[config.mk]
export PLATFORM = ihp-sg13g2
export DESIGN_NAME = led_fade_sequencer
export DESIGN_NICKNAME = d
export VERILOG_FILES = /design/src/rtl/led_fade_sequencer_pkg.sv /design/src/rtl/led_fade_sequencer_step_tick.sv /design/src/rtl/led_fade_sequencer.sv
export SDC_FILE = /design/constraint.sdc
export NUM_CORES = 1
export LEC_CHECK = 0
export ABC_AREA = 1
export BUFFER_PORTS_ARGS = -buffer_cell sg13g2_buf_2
export CORE_AREA = 20 20 165 168
export CTS_CLUSTER_SIZE = 4
export DETAILED_ROUTE_END_ITERATION = 10
export DIE_AREA = 0 0 185 188
export PLACE_DENSITY = 0.59
export SLEW_MARGIN = 20
export SYNTH_ARGS = -nofsm -noshare
export SYNTH_HDL_FRONTEND = slang
export SYNTH_SLANG_ARGS = --single-unit
[constraint.sdc]
create_clock -name clk -period 1.72 [get_ports clk]
set_clock_uncertainty 0.05 [all_clocks]
set_input_delay 0.172 -clock clk [delete_from_list [all_inputs] [get_ports clk]]
set_output_delay 0.172 -clock clk [all_outputs]
set_load 0.02 [all_outputs]
[src/rtl/led_fade_sequencer_pkg.sv]
// Shared definitions for the LED fade sequencer and the PWM stage:
// the sequencer state encoding and the default widths and timing.
package led_pkg;

  typedef enum logic [2:0] {
    IDLE    = 3'd0,
    RISE    = 3'd1,
    HOLD_HI = 3'd2,
    FALL    = 3'd3,
    HOLD_LO = 3'd4
  } led_state_t;

  // Default step of about 10 ms at 25 MHz.
  localparam int LED_STEP_CYCLES = 250000;
  localparam int LED_DUTY_W      = 8;
  localparam int LED_HOLD_W      = 8;
  localparam int LED_CNT_W       = 8;

endpackage

[src/rtl/led_fade_sequencer_step_tick.sv]
// Step prescaler: counts 0..STEP_CYCLES-1 while enabled and emits a
// one-cycle tick on the last count. It is held at zero while disabled or cleared.
module led_step_tick #(
  parameter int STEP_CYCLES = 250000
) (
  input  logic clk,
  input  logic rst_n,
  input  logic en,
  input  logic clr,
  output logic tick
);

  localparam int PW = (STEP_CYCLES > 2) ? $clog2(STEP_CYCLES) : 1;
  localparam logic [PW-1:0] LAST = PW'(STEP_CYCLES - 1);

  logic [PW-1:0] cnt;

  always_ff @(posedge clk) begin
    if (!rst_n || clr || !en) begin
      cnt <= '0;
    end else if (cnt == LAST) begin
      cnt <= '0;
    end else begin
      cnt <= cnt + PW'(1);
    end
  end

  assign tick = en && (cnt == LAST);

endmodule

[src/rtl/led_fade_sequencer.sv]
// Breathe-cycle sequencer: steps a registered duty word through rise, hold
// high, fall and hold low, once per step tick, for N cycles or until aborted.
module led_fade_sequencer
  import led_pkg::*;
#(
  parameter int STEP_CYCLES = LED_STEP_CYCLES,
  parameter int DUTY_W      = LED_DUTY_W,
  parameter int HOLD_W      = LED_HOLD_W,
  parameter int CNT_W       = LED_CNT_W
) (
  input  logic              clk,
  input  logic              rst_n,
  input  logic              cmd_valid,
  output logic              cmd_ready,
  input  logic [DUTY_W-1:0] cmd_peak,
  input  logic [HOLD_W-1:0] cmd_hold,
  input  logic [CNT_W-1:0]  cmd_cycles,
  input  logic              abort,
  output logic [DUTY_W-1:0] duty,
  output logic              active,
  output logic              done,
  output logic              aborted,
  output logic [2:0]        state_dbg
);

  led_state_t        state, state_n;
  logic [DUTY_W-1:0] duty_n, peak_q, peak_n;
  logic [HOLD_W-1:0] hold_q, hold_n, hold_cnt, hold_cnt_n;
  logic [CNT_W-1:0]  cycles_q, cycles_n, cycle_cnt, cycle_cnt_n;
  logic              done_n, aborted_n;
  logic              accept, tick;

  // Handshake: a command transfers on a rising edge where cmd_valid and
  // cmd_ready are both high; cmd_ready is high only in IDLE with abort low,
  // so abort always wins over a new command.
  assign cmd_ready = (state == IDLE) && !abort;
  assign accept    = cmd_valid && cmd_ready;
  assign active    = (state != IDLE);
  assign state_dbg = state;

  led_step_tick #(
    .STEP_CYCLES(STEP_CYCLES)
  ) u_tick (
    .clk  (clk),
    .rst_n(rst_n),
    .en   (state != IDLE),
    .clr  (accept),
    .tick (tick)
  );

  always_ff @(posedge clk) begin
    if (!rst_n) begin
      state     <= IDLE;
      duty      <= '0;
      peak_q    <= '0;
      hold_q    <= '0;
      cycles_q  <= '0;
      hold_cnt  <= '0;
      cycle_cnt <= '0;
      done      <= 1'b0;
      aborted   <= 1'b0;
    end else begin
      state     <= state_n;
      duty      <= duty_n;
      peak_q    <= peak_n;
      hold_q    <= hold_n;
      cycles_q  <= cycles_n;
      hold_cnt  <= hold_cnt_n;
      cycle_cnt <= cycle_cnt_n;
      done      <= done_n;
      aborted   <= aborted_n;
    end
  end

  always_comb begin
    state_n     = state;
    duty_n      = duty;
    peak_n      = peak_q;
    hold_n      = hold_q;
    cycles_n    = cycles_q;
    hold_cnt_n  = hold_cnt;
    cycle_cnt_n = cycle_cnt;
    done_n      = 1'b0;
    aborted_n   = 1'b0;

    if (abort && (state != IDLE)) begin
      // Abort beats everything, including the final HOLD_LO tick.
      state_n     = IDLE;
      duty_n      = '0;
      hold_cnt_n  = '0;
      cycle_cnt_n = '0;
      aborted_n   = 1'b1;
    end else if (accept) begin
      peak_n      = cmd_peak;
      hold_n      = cmd_hold;
      cycles_n    = cmd_cycles;
      duty_n      = '0;
      hold_cnt_n  = '0;
      cycle_cnt_n = '0;
      state_n     = RISE;
    end else if (tick) begin
      case (state)
        RISE: begin
          if (duty == peak_q) begin
            state_n    = HOLD_HI;
            hold_cnt_n = '0;
          end else begin
            duty_n = duty + DUTY_W'(1);
          end
        end
        HOLD_HI: begin
          if (hold_cnt == hold_q) begin
            state_n = FALL;
          end else begin
            hold_cnt_n = hold_cnt + HOLD_W'(1);
          end
        end
        FALL: begin
          if (duty == '0) begin
            state_n    = HOLD_LO;
            hold_cnt_n = '0;
          end else begin
            duty_n = duty - DUTY_W'(1);
          end
        end
        HOLD_LO: begin
          if (hold_cnt == hold_q) begin
            cycle_cnt_n = cycle_cnt + CNT_W'(1);
            // cycles==0 means run forever; cycle_cnt then just wraps.
            if ((cycles_q != '0) && (cycle_cnt_n == cycles_q)) begin
              state_n = IDLE;
              done_n  = 1'b1;
            end else begin
              state_n    = RISE;
              hold_cnt_n = '0;
            end
          end else begin
            hold_cnt_n = hold_cnt + HOLD_W'(1);
          end
        end
        default: state_n = IDLE;
      endcase
    end
  end

endmodule
==> reports/metrics.yaml, run 1 <==
outcome:
  status: "complete, but fails checks"
  violations: "max-fanout violations"
worst_hold_path:
  hold_class: "input pin to register"
synthesis:
  syn_avg_cell_area_um2: 14.5
  synth_seq_cells: 71
  synth_area_um2: 7250
  synth_warnings: 1
  synth_top_area_share_pct: 48.0
  synth_cells: 500
  synth_top_area_cell: "dfrbpq_1"
  yosysUniqueCellTypes: 25
  synth_seq_area_share_pct: 48.0
  synth_area_leaders: "dfrbpq_1, a21oi_1, nand2_1, xor2_1, inv_1"
detailed_routing:
  routed_wl_um: 13100
  route.detailed.drc: 0
  wire_per_inst_um: 19.7
  route.metal3.wl_um: 5660
  ant_nets: 0
  metal4_wirelength_um: 221
  vias: 3466
  drt-pass1-iter-count: 6
  viasPerCell: 5.24
  first_iter_violations: 199
  wl_metal2_um: 7190
clocking:
  clk_pin_slew_ns: 0.03
  cts_max_path_buffers: 2
  cts-buffers-inserted: 17
  cts_tree: "built"
  h-tree-depth: 4
  insertion_delay_ns: 0.29
  root_buffer: "buf_8"
  clock_sinks: 71
power:
  power_density_nw_per_um2: 488
  power_leakage_nw: 758
  finalPower_mw: 4.48
  ir_drop_v: 0.00506
timing:
  worst_pin_slew_ns: 0.304
  period_needed_ns: 1.59
  whs_ns: 0.0260
  maxSlewViolCount: 0
  max_freq_ghz: 0.628
  hold_violations: 0
  drv_fanout: 1
  slew_headroom_pct: 87.9
  period_share_pct: 92.6
  rsz0062_at_grt: "true"
  setup_viol: 0
critical_path:
  worstSetupStartpointType: "register"
  critPathArrivalTime_ns: 1.71
  critPathCaptureType: "register"
  crit_required_ns: 1.84
  cp_max_fo: 7
  crit_type: "register to register"
floorplanning:
  initial_utilization_pct: 34.9
  rows: 38
  die_height_um: 188
  dieArea_um2: 34800
  core_area_um2: 20800
  die_x_um: 185
  num_io_pins: 43
  taps: 0
final_layout:
  fin_nets: 683
  area_growth_pct: 26.6
  fin_area_um2: 9180
  drive_above_1_share_pct: 12.7
  nFillCells: 1297
  antenna_cells: 0
global_routing:
  overflow: 0
  grt_first_pass_wirelength_um: 20900
  grt_max_degree: 17
  grt_pass1_vias: 3542
  grt_use_total_pct: 5.20
  antenna_found_initial: 0
placement:
  port_buffers: 42
  place_hpwl_um: 10200
  gp_congestion: 0.523
  placed_area_um2: 8270
run:
  maxCapViolCount: 0
==> worst paths after layout <==
kind,startpoint,endpoint,slack (ns),depth (start not counted)
setup / recovery,u_tick.cnt[0],u_tick.cnt[15],0.13,11
hold / removal,rst_n,hold_q[1],0.03,3
hold reg to reg,u_tick.cnt[0],u_tick.cnt[0],0.24,1
setup reg to reg,u_tick.cnt[0],u_tick.cnt[15],0.13,11
==> per-stage QoR <==
stage	instances	setup slack [ns]	setup TNS [ns]	utilization (%)
finish	662	0.127	0	44.3
CTS	656	0.0134	0	43.8
global route	662	-0.0242	-0.0982	44.3
floorplan	570	0.149	0	-
detailed placement	629	0.0540	0	39.8
global placement	629	0.0381	0	39.8
==> layout by cell type (no fill, tap or decap) <==
cell	instances
a21oi_1	59
and2_1	2
buf_1	30
buf_16	16
buf_2	47
buf_4	2
buf_8	2
dfrbpq_1	71
dlygate4sd3_1	1
inv_1	74
inv_2	2
nand2_1	61
nand2_2	5
nand2b_1	8
nand2b_2	1
nand3_1	26
nand3b_1	1
nand4_1	11
nor2_1	44
nor2_2	4
nor2b_1	4
nor3_1	22
nor3_2	3
nor4_1	8
nor4_2	2
o21ai_1	38
tiehi	71
xnor2_1	21
xor2_1	26
==> cell type report <==
cell class | instances | area [um^2] | area share [%]
inverters | 67 | 368 | 4.01
repair buffers | 81 | 713 | 7.76
tie cells | 71 | 515 | 5.61
flip-flops and latches | 71 | 3480 | 37.9
multi-input cells | 346 | 3310 | 36.1
clock inverters | 9 | 49.0 | 0.533
clock buffers | 17 | 749 | 8.16
==> cell usage after synthesis, drive strengths merged <==
library cell	instances
nand3b	1
nor2	48
nor3	25
nand2	66
tiehi	1
and2	2
nand4	11
nand2b	9
xor2	26
xnor2	21
o21ai	38
nor4	10
nand3	26
dfrbpq	71
a21oi	59
buf	15
inv	67
nor2b	4
==> kinds of logic (layout without fill, tap and decap cells) <==
| logic type | count (synthesis) | in the layout | share of synthesized area (%) |
|---|---|---|---|
| AOI/OAI and AO/OA | 97 | 97 | 12.1 |
| and+or+nand+nor | 202 | 202 | 23.7 |
| other | 1 | 71 | 0.100 |
| buffers and inverters | 82 | 174 | 6.71 |
| xor gates and xnor gates | 47 | 47 | 9.41 |
| DFF | 71 | 71 | 48.0 |
==> metal layers <==
layer / up-vias / GRT usage (%) / part of all wire [%]
Metal1: 1938 / - / -
Metal2: 1489 / 13.0 / 55
Metal3: 39 / 8.27 / 43
Metal4: 0 / 0 / 1.7
Metal5: - / 0 / 0
==> registers in the layout, summed over array words and instances, names as in the netlist <==
| register | cells |
|---|---|
| u_tick.cnt | 18 |
| peak_q | 8 |
| state_dbg | 3 |
| aborted | 1 |
| hold_q | 8 |
| cycle_cnt | 8 |
| cycles_q | 8 |
| hold_cnt | 8 |
| duty | 8 |
| done | 1 |
==> power by group <==
group / switching [mW] / internal, mW
clock: 0.583 / 1.40
combinational: 0.112 / 0.0689
sequential: 0.0190 / 2.29
total: 0.714 / 3.76
==> repair_timing <==
| action | CTS | global route |
|---|---|---|
| hold buffers | 1 | 0 |
| endpoints found under the hold margin | 1 | 0 |
| setup buffers | 0 | 6 |
| endpoints found under the setup margin | 0 | 20 |
| gates resized for setup | 0 | 12 |
==> critical path, stage by stage, from the launching register on <==
cell and delay [ns]:
dfrbpq_1 0.21, nand2_2 0.08, nor3_2 0.14, buf_1 0.10, nand4_1 0.17, nor3_2 0.13, nand4_1 0.16, nor3_2 0.13
buf_8 0.11, nand2_2 0.04, xor2_1 0.10, nor2_2 0.06
Note: power is estimated with default switching activity, not from simulation.
==> run 2, diff against run 1 <==
--- a/config.mk
+++ b/config.mk
@@ -7,10 +7,10 @@
 export LEC_CHECK = 0
 export ABC_AREA = 1
 export BUFFER_PORTS_ARGS = -buffer_cell sg13g2_buf_2
-export CORE_AREA = 20 20 165 168
+export CORE_AREA = 18 18 163 166
 export CTS_CLUSTER_SIZE = 4
 export DETAILED_ROUTE_END_ITERATION = 10
-export DIE_AREA = 0 0 185 188
+export DIE_AREA = 0 0 181 184
 export PLACE_DENSITY = 0.59
 export SLEW_MARGIN = 20
 export SYNTH_ARGS = -nofsm -noshare
==> reports/metrics.yaml, run 2 (same netlist as run 1, synthesis figures left out) <==
floorplanning:
  rows: 38  # unchanged
  taps: 0  # unchanged
  core_area_um2: 20800  # unchanged
  initial_utilization_pct: 34.9  # unchanged
  die_height_um: 184  # -2.1%
  dieArea_um2: 33300  # -4.2%
  die_x_um: 181  # -2.2%
  num_io_pins: 43  # unchanged
final_layout:
  fin_area_um2: 9220  # +0.40%
  area_growth_pct: 27.1
  antenna_cells: 0  # unchanged
  postLayoutCoreUtil_pct: 44.4  # +0.17 points
  layout_common_cells: "inv_1, dfrbpq_1, tiehi"
  final_common_cell: "inv_1"
  drive_above_1_share_pct: 12.3  # -0.36 points
  regMostFlops: "u_tick.cnt"
  largest_reg_flops: 18  # unchanged
  fin_nets: 686  # +0.44%
clocking:
  cts-buffers-inserted: 17  # unchanged
  cts_max_path_buffers: 2  # unchanged
  insertion_delay_ns: 0.30  # about the same
  h-tree-depth: 4  # unchanged
  clk_pin_slew_ns: 0.03  # about the same
  clock_sinks: 71  # unchanged
  cts_tree: "built"
  root_buffer: "buf_8"
run:
  maxCapViolCount: 0  # unchanged
global_routing:
  grt_pass1_vias: 3541  # -0.028%
  grt_use_total_pct: 5.58  # +0.39 points
  antenna_found_initial: 0  # unchanged
  grt_first_pass_wirelength_um: 21300  # +1.9%
  overflow: 0  # unchanged
  grt_max_degree: 17  # unchanged
detailed_routing:
  route.detailed.drc: 0  # unchanged
  drt-pass1-iter-count: 4  # -2
  viasPerCell: 5.29  # +0.96%
  first_iter_violations: 182  # -8.5%
  ant_nets: 0  # unchanged
  vias: 3515  # +1.4%
  wire_per_inst_um: 19.7  # -0.17%
  routed_wl_um: 13100  # +0.28%
timing:
  setup_viol: 0  # unchanged
  hold_violations: 0  # unchanged
  fin_tns_setup_ns: 0  # unchanged
  worst_pin_slew_ns: 0.311  # +0.00700 ns
  drv_fanout: 1  # unchanged
  period_needed_ns: 1.59  # -0.00409 ns
  slew_headroom_pct: 87.6  # -0.28 points
  max_freq_ghz: 0.629  # +0.26%
  maxSlewViolCount: 0  # unchanged
  period_share_pct: 92.4  # -0.24 points
critical_path:
  critPathArrivalTime_ns: 1.71  # about the same
  cp_max_fo: 8  # +1
  crit_type: "register to register"
  critPathCaptureType: "register"
  rrSetupSlack_ns: 0.13  # about the same
  worstSetupStartpointType: "register"
  crit_required_ns: 1.84  # about the same
  r2r_cells: 10  # -1
placement:
  placed_area_um2: 8280  # +0.22%
  place_hpwl_um: 10200  # +0.19%
  gp_congestion: 0.524  # +0.11%
  port_buffers: 42  # unchanged
worst_hold_path:
  hold_class: "input pin to register"
  hold_depth: 3  # unchanged
power:
  finalPower_mw: 4.49  # +0.16%
  ir_drop_v: 0.0343  # +580%
  power_density_nw_per_um2: 486  # -0.24%
  power_leakage_nw: 757  # -0.21%
outcome:
  violations: "max-fanout violations"
  status: "complete, but fails checks"
-- run 2: final timing paths --
kind / from / to
worst max-delay path: u_tick.cnt[0] / hold_cnt[3]
worst max register to register: u_tick.cnt[0] / hold_cnt[3]
worst min register to register: u_tick.cnt[0] / u_tick.cnt[0]
worst min-delay path: cmd_peak[1] / peak_q[1]
-- run 2: where the power goes --
part	switching [mW]	internal [mW]
Sequential	0.0193	2.29
Combinational	0.116	0.0740
Clock	0.580	1.41
Total	0.715	3.77
-- run 2: metrics by stage --
step                      instances  worst slack, ns  hold slack (ns)
final                           665            0.131           0.0309
after global placement          633            0.106            0.225
after detailed placement        633          0.00250            0.228
after floorplan                 570            0.149            0.208
after CTS                       660           0.0258          0.00804
after global routing            665         -0.00273         0.000539
-- run 2: area by class of cell --
| type | count | area (um^2) |
|---|---|---|
| Clock buffer | 17 | 749 |
| Multi-Input combinational cell | 346 | 3330 |
| Inverter | 67 | 368 |
| Clock inverter | 9 | 49.0 |
| Timing Repair Buffer | 84 | 733 |
| Fill cell | 1304 | 11500 |
| Sequential cell | 71 | 3480 |
| Tie cell | 71 | 515 |
-- run 2: layer usage --
layer / routed length (um) / track usage [%]
Metal2: 6970 / 14.2
Metal3: 5760 / 8.83
Metal4: 379 / 0
Metal5: 0 / 0
-- run 2: worst max-delay path: stages (launching register included) --
cell and delay [ns]:
dfrbpq_1 0.20, nand2_2 0.07, nor3_2 0.12, inv_1 0.10, nor2_1 0.10, nand4_1 0.23
nor4_2 0.18, buf_2 0.16, nand2_2 0.13, nand2_1 0.06, a21oi_1 0.06
-- run 2: repair_timing --
item	CTS	global route
endpoints found under the setup margin	5	20
gates cloned	0	0
pin swaps	0	4
setup buffers	0	2
gates resized for setup	1	12
hold endpoints to repair	1	3
hold buffers	1	3
==> run 3, diff against run 2 <==
--- a/config.mk
+++ b/config.mk
@@ -7,12 +7,13 @@
 export LEC_CHECK = 0
 export ABC_AREA = 1
 export BUFFER_PORTS_ARGS = -buffer_cell sg13g2_buf_2
-export CORE_AREA = 18 18 163 166
+export CORE_AREA = 18 18 165 168
 export CTS_CLUSTER_SIZE = 4
 export DETAILED_ROUTE_END_ITERATION = 10
-export DIE_AREA = 0 0 181 184
+export DIE_AREA = 0 0 183 186
 export PLACE_DENSITY = 0.59
 export SLEW_MARGIN = 20
 export SYNTH_ARGS = -nofsm -noshare
 export SYNTH_HDL_FRONTEND = slang
+export SYNTH_HIERARCHICAL = 1
 export SYNTH_SLANG_ARGS = --single-unit
==> constraint.sdc (replaced) <==
create_clock -name clk -period 1.72 [get_ports clk]
set_clock_uncertainty 0.05 [all_clocks]
set_input_delay 0.086 -clock clk [delete_from_list [all_inputs] [get_ports clk]]
set_output_delay 0.086 -clock clk [all_outputs]
set_load 0.02 [all_outputs]
==> reports/metrics.yaml, run 3 <==
outcome:
  status: "complete, but fails checks"
  violations: "max-fanout violations"
timing:
  period_needed_ns: 1.64  # +0.0548 ns
  maxSlewViolCount: 0  # unchanged
  slew_headroom_pct: 90.9  # +3.3 points
  period_share_pct: 95.6  # +3.2 points
  setup_viol: 0  # unchanged
  hold_violations: 0  # unchanged
  drv_fanout: 1  # unchanged
  rsz0062_at_grt: "true"
  max_freq_ghz: 0.608  # -3.3%
  setup_slack_ns: 0.0761  # -0.0548 ns
  worst_pin_slew_ns: 0.227  # -0.0839 ns
power:
  power_switching_mw: 0.716  # about the same
  swShare_pct: 15.9  # -0.099 points
  p_int_mw: 3.80  # +0.84%
  p_clk_share_pct: 43.9  # -0.4 points
  power_leakage_nw: 791  # +4.5%
  p_comb_share_pct: 5.1  # +0.9 points
  seqPwrFrac_pct: 51.0  # -0.5 points
  ir_drop_v: 0.00772  # -78%
  power_density_nw_per_um2: 461  # -5.2%
global_routing:
  overflow: 0  # unchanged
  grt_use_total_pct: 5.56  # -0.018 points
  grt_first_pass_wirelength_um: 21800  # +2.1%
  grt_max_degree: 17  # unchanged
  grt_pass1_vias: 3756  # +6.1%
  antenna_found_initial: 0  # unchanged
detailed_routing:
  vias: 3695  # +5.1%
  wire_per_inst_um: 18.9  # -4.3%
  first_iter_violations: 129  # -29%
  route.detailed.drc: 0  # unchanged
  routed_wl_um: 13600  # +3.6%
  viasPerCell: 5.13  # -2.9%
  drt-pass1-iter-count: 4  # unchanged
  ant_nets: 0  # unchanged
floorplanning:
  initial_utilization_pct: 34.4  # -0.59 points
  taps: 0  # unchanged
  num_io_pins: 43  # unchanged
  die_height_um: 186  # +1.1%
  core_area_um2: 21600  # +4.0%
  die_x_um: 183  # +1.1%
  dieArea_um2: 34000  # +2.2%
  rows: 39  # +2.6%
synthesis:
  synth_top_area_share_pct: 46.9  # -1.0 points
  synth_area_um2: 7410  # +2.2%
  syn_avg_cell_area_um2: 14.1  # -2.6%
  synth_area_leaders: "dfrbpq_1, nand2_1, a21oi_1, inv_1, o21ai_1"
  synth_seq_area_share_pct: 46.9  # -1.0 points
  synth_cells: 525  # +5.0%
  synth_seq_cells: 71  # unchanged
  synth_warnings: 4  # +3
  ys.flop_type: "dfrbpq_1"
  yosysUniqueCellTypes: 29  # +16%
  synth.most_common_cell: "inv_1"
  ys_top_cells_by_count: "inv_1, dfrbpq_1, nand2_1, a21oi_1, nor2_1"
  synth_top_area_cell: "dfrbpq_1"
final_layout:
  regMostFlops: "u_tick/cnt"
  layout_common_cells: "inv_1, tiehi, dfrbpq_1"
  final_common_cell: "inv_1"
  drive_above_1_share_pct: 15.1  # +2.8 points
  largest_reg_flops: 18  # unchanged
  fin_area_um2: 9790  # +6.2%
  antenna_cells: 0  # unchanged
  instances_no_fill: 720  # +8.3%
  area_growth_pct: 32.1
  fin_nets: 741  # +8.0%
clocking:
  clk_pin_slew_ns: 0.03  # about the same
  h-tree-depth: 4  # unchanged
  cts-buffers-inserted: 17  # unchanged
  clock_sinks: 71  # unchanged
  root_buffer: "buf_8"
  cts_tree: "built"
  insertion_delay_ns: 0.29  # about the same
  cts_max_path_buffers: 2  # unchanged
worst_hold_path:
  hold_class: "input pin to register"
  hold_depth: 3  # unchanged
  min_delay_worst_endpoint: "peak_q[7]"
  hold_start: "cmd_peak[7]"
run:
  maxCapViolCount: 0  # unchanged
critical_path:
  cp_slowest_cell: "dfrbpq_2"
  max_stage_delay_ns: 0.19  # -0.04 ns
  critPathCaptureType: "register"
  path_cells: "nand2_2 -> nor3_2 -> buf_2 -> nand3_1 -> nor3_2 -> nand3_1 -> nor3_2 -> nand3_1 -> buf_1 -> o21ai_1 -> a21oi_1"
  r2r_cells: 11  # +1
  r2r_end: "u_tick/cnt[17]"
  r2r-start: "u_tick/cnt[0]"
  crit_type: "register to register"
  crit_required_ns: 1.84  # about the same
  cp_max_fo: 4  # -4
  rrSetupSlack_ns: 0.08  # -0.05 ns
  worstSetupStartpointType: "register"
  critPathArrivalTime_ns: 1.76  # +0.05 ns
placement:
  place_ws_ns: 0.0288  # +0.0263 ns
  port_buffers: 42  # unchanged
  placed_area_um2: 8410  # +1.5%
  gp_congestion: 0.519  # -0.80%
  place_hpwl_um: 10400  # +1.6%
  dpl.cell_count: 651  # +2.8%
run 3: cell types whose count changed after synthesis, sizes merged, moves of 5 or more:
| cell | before | now |
|---|---|---|
| inv | 67 | 84 |
| xnor2 | 21 | 14 |
| xor2 | 26 | 18 |
| a21oi | 59 | 49 |
| nand3 | 26 | 37 |
| nor2 | 48 | 60 |
| nor4 | 10 | 4 |
| nand2 | 66 | 71 |
run 3: how the worst max path moves through the flow:
stage / from / end / slack (ns) / depth (start not counted)
floorplan: state_dbg[0] / u_tick/cnt[13] / 0.05 / 10
global placement: state_dbg[0] / duty[7] / 0.04 / 12
detailed placement: state_dbg[0] / duty[7] / 0.03 / 12
CTS: cycle_cnt[0] / hold_cnt[6] / 0.003 / 14
global route: cycle_cnt[0] / hold_cnt[6] / -0.03 / 15
finish: u_tick/cnt[0] / u_tick/cnt[17] / 0.08 / 11
run 3: repair_timing:
| item | in CTS | in global routing |
|---|---|---|
| hold endpoints to repair | 26 | 0 |
| resized for setup | 0 | 10 |
| setup buffers | 0 | 17 |
| hold buffers | 26 | 0 |
| setup endpoints to repair | 0 | 18 |
run 3: power groups by stage:
| stage | clock [mW] | combinational (mW) | sequential [mW] |
|---|---|---|---|
| finish | 1.98 | 0.228 | 2.31 |
| global route | 2.11 | 0.257 | 2.31 |
| CTS | 2.03 | 0.227 | 2.30 |
| detailed placement | 0 | 0.191 | 2.32 |
| global placement | 0 | 0.189 | 2.32 |
| floorplan | 0 | 0.124 | 2.32 |
run 3: worst max-delay path: cells and delay by family, from the launching register on:
kind            cells  cell delay, ns
simple gates        7            0.93
buf+inv             2            0.22
flops               1            0.19
compound gates      2            0.13
run 3: per-layer routing:
layer	global-route usage [%]	wire length [um]	share of wire [%]
Metal5	0	0	0
Metal4	0	194	1.4
Metal3	8.87	5900	43
Metal2	14.0	7480	55
run 3: cells by family (layout without fill, tap and decap cells):
logic type	after synthesis	after routing	share of synthesized area (%)
simple gates	228	228	26.9
buf+inv	99	225	8.10
compound gates	93	93	11.6
flops	71	71	46.9
xor+xnor	32	32	6.27
other cells	2	71	0.196
run 3: through the flow:
step | total power, mW | hold slack [ns] | util [%] | setup TNS [ns]
2_1_floorplan | 2.44 | 0.132 | - | 0
3_3_place_gp | 2.51 | 0.219 | 39.0 | 0
3_5_place_dp | 2.52 | 0.229 | 39.0 | 0
4_1_cts | 4.56 | 0.0118 | 44.6 | 0
5_1_grt | 4.67 | 0.0246 | 45.4 | -0.146
6_report | 4.52 | 0.0258 | 45.4 | 0
run 3: final cells by class:
type / count / area [um^2]
fillers: 1320 / 11800
flip-flops and latches: 71 / 3480
multi-input cells: 353 / 3330
repair buffers: 115 / 1200
clock buffers: 17 / 749
tie cells: 71 / 515
inverters: 84 / 468
clock inverters: 9 / 49.0
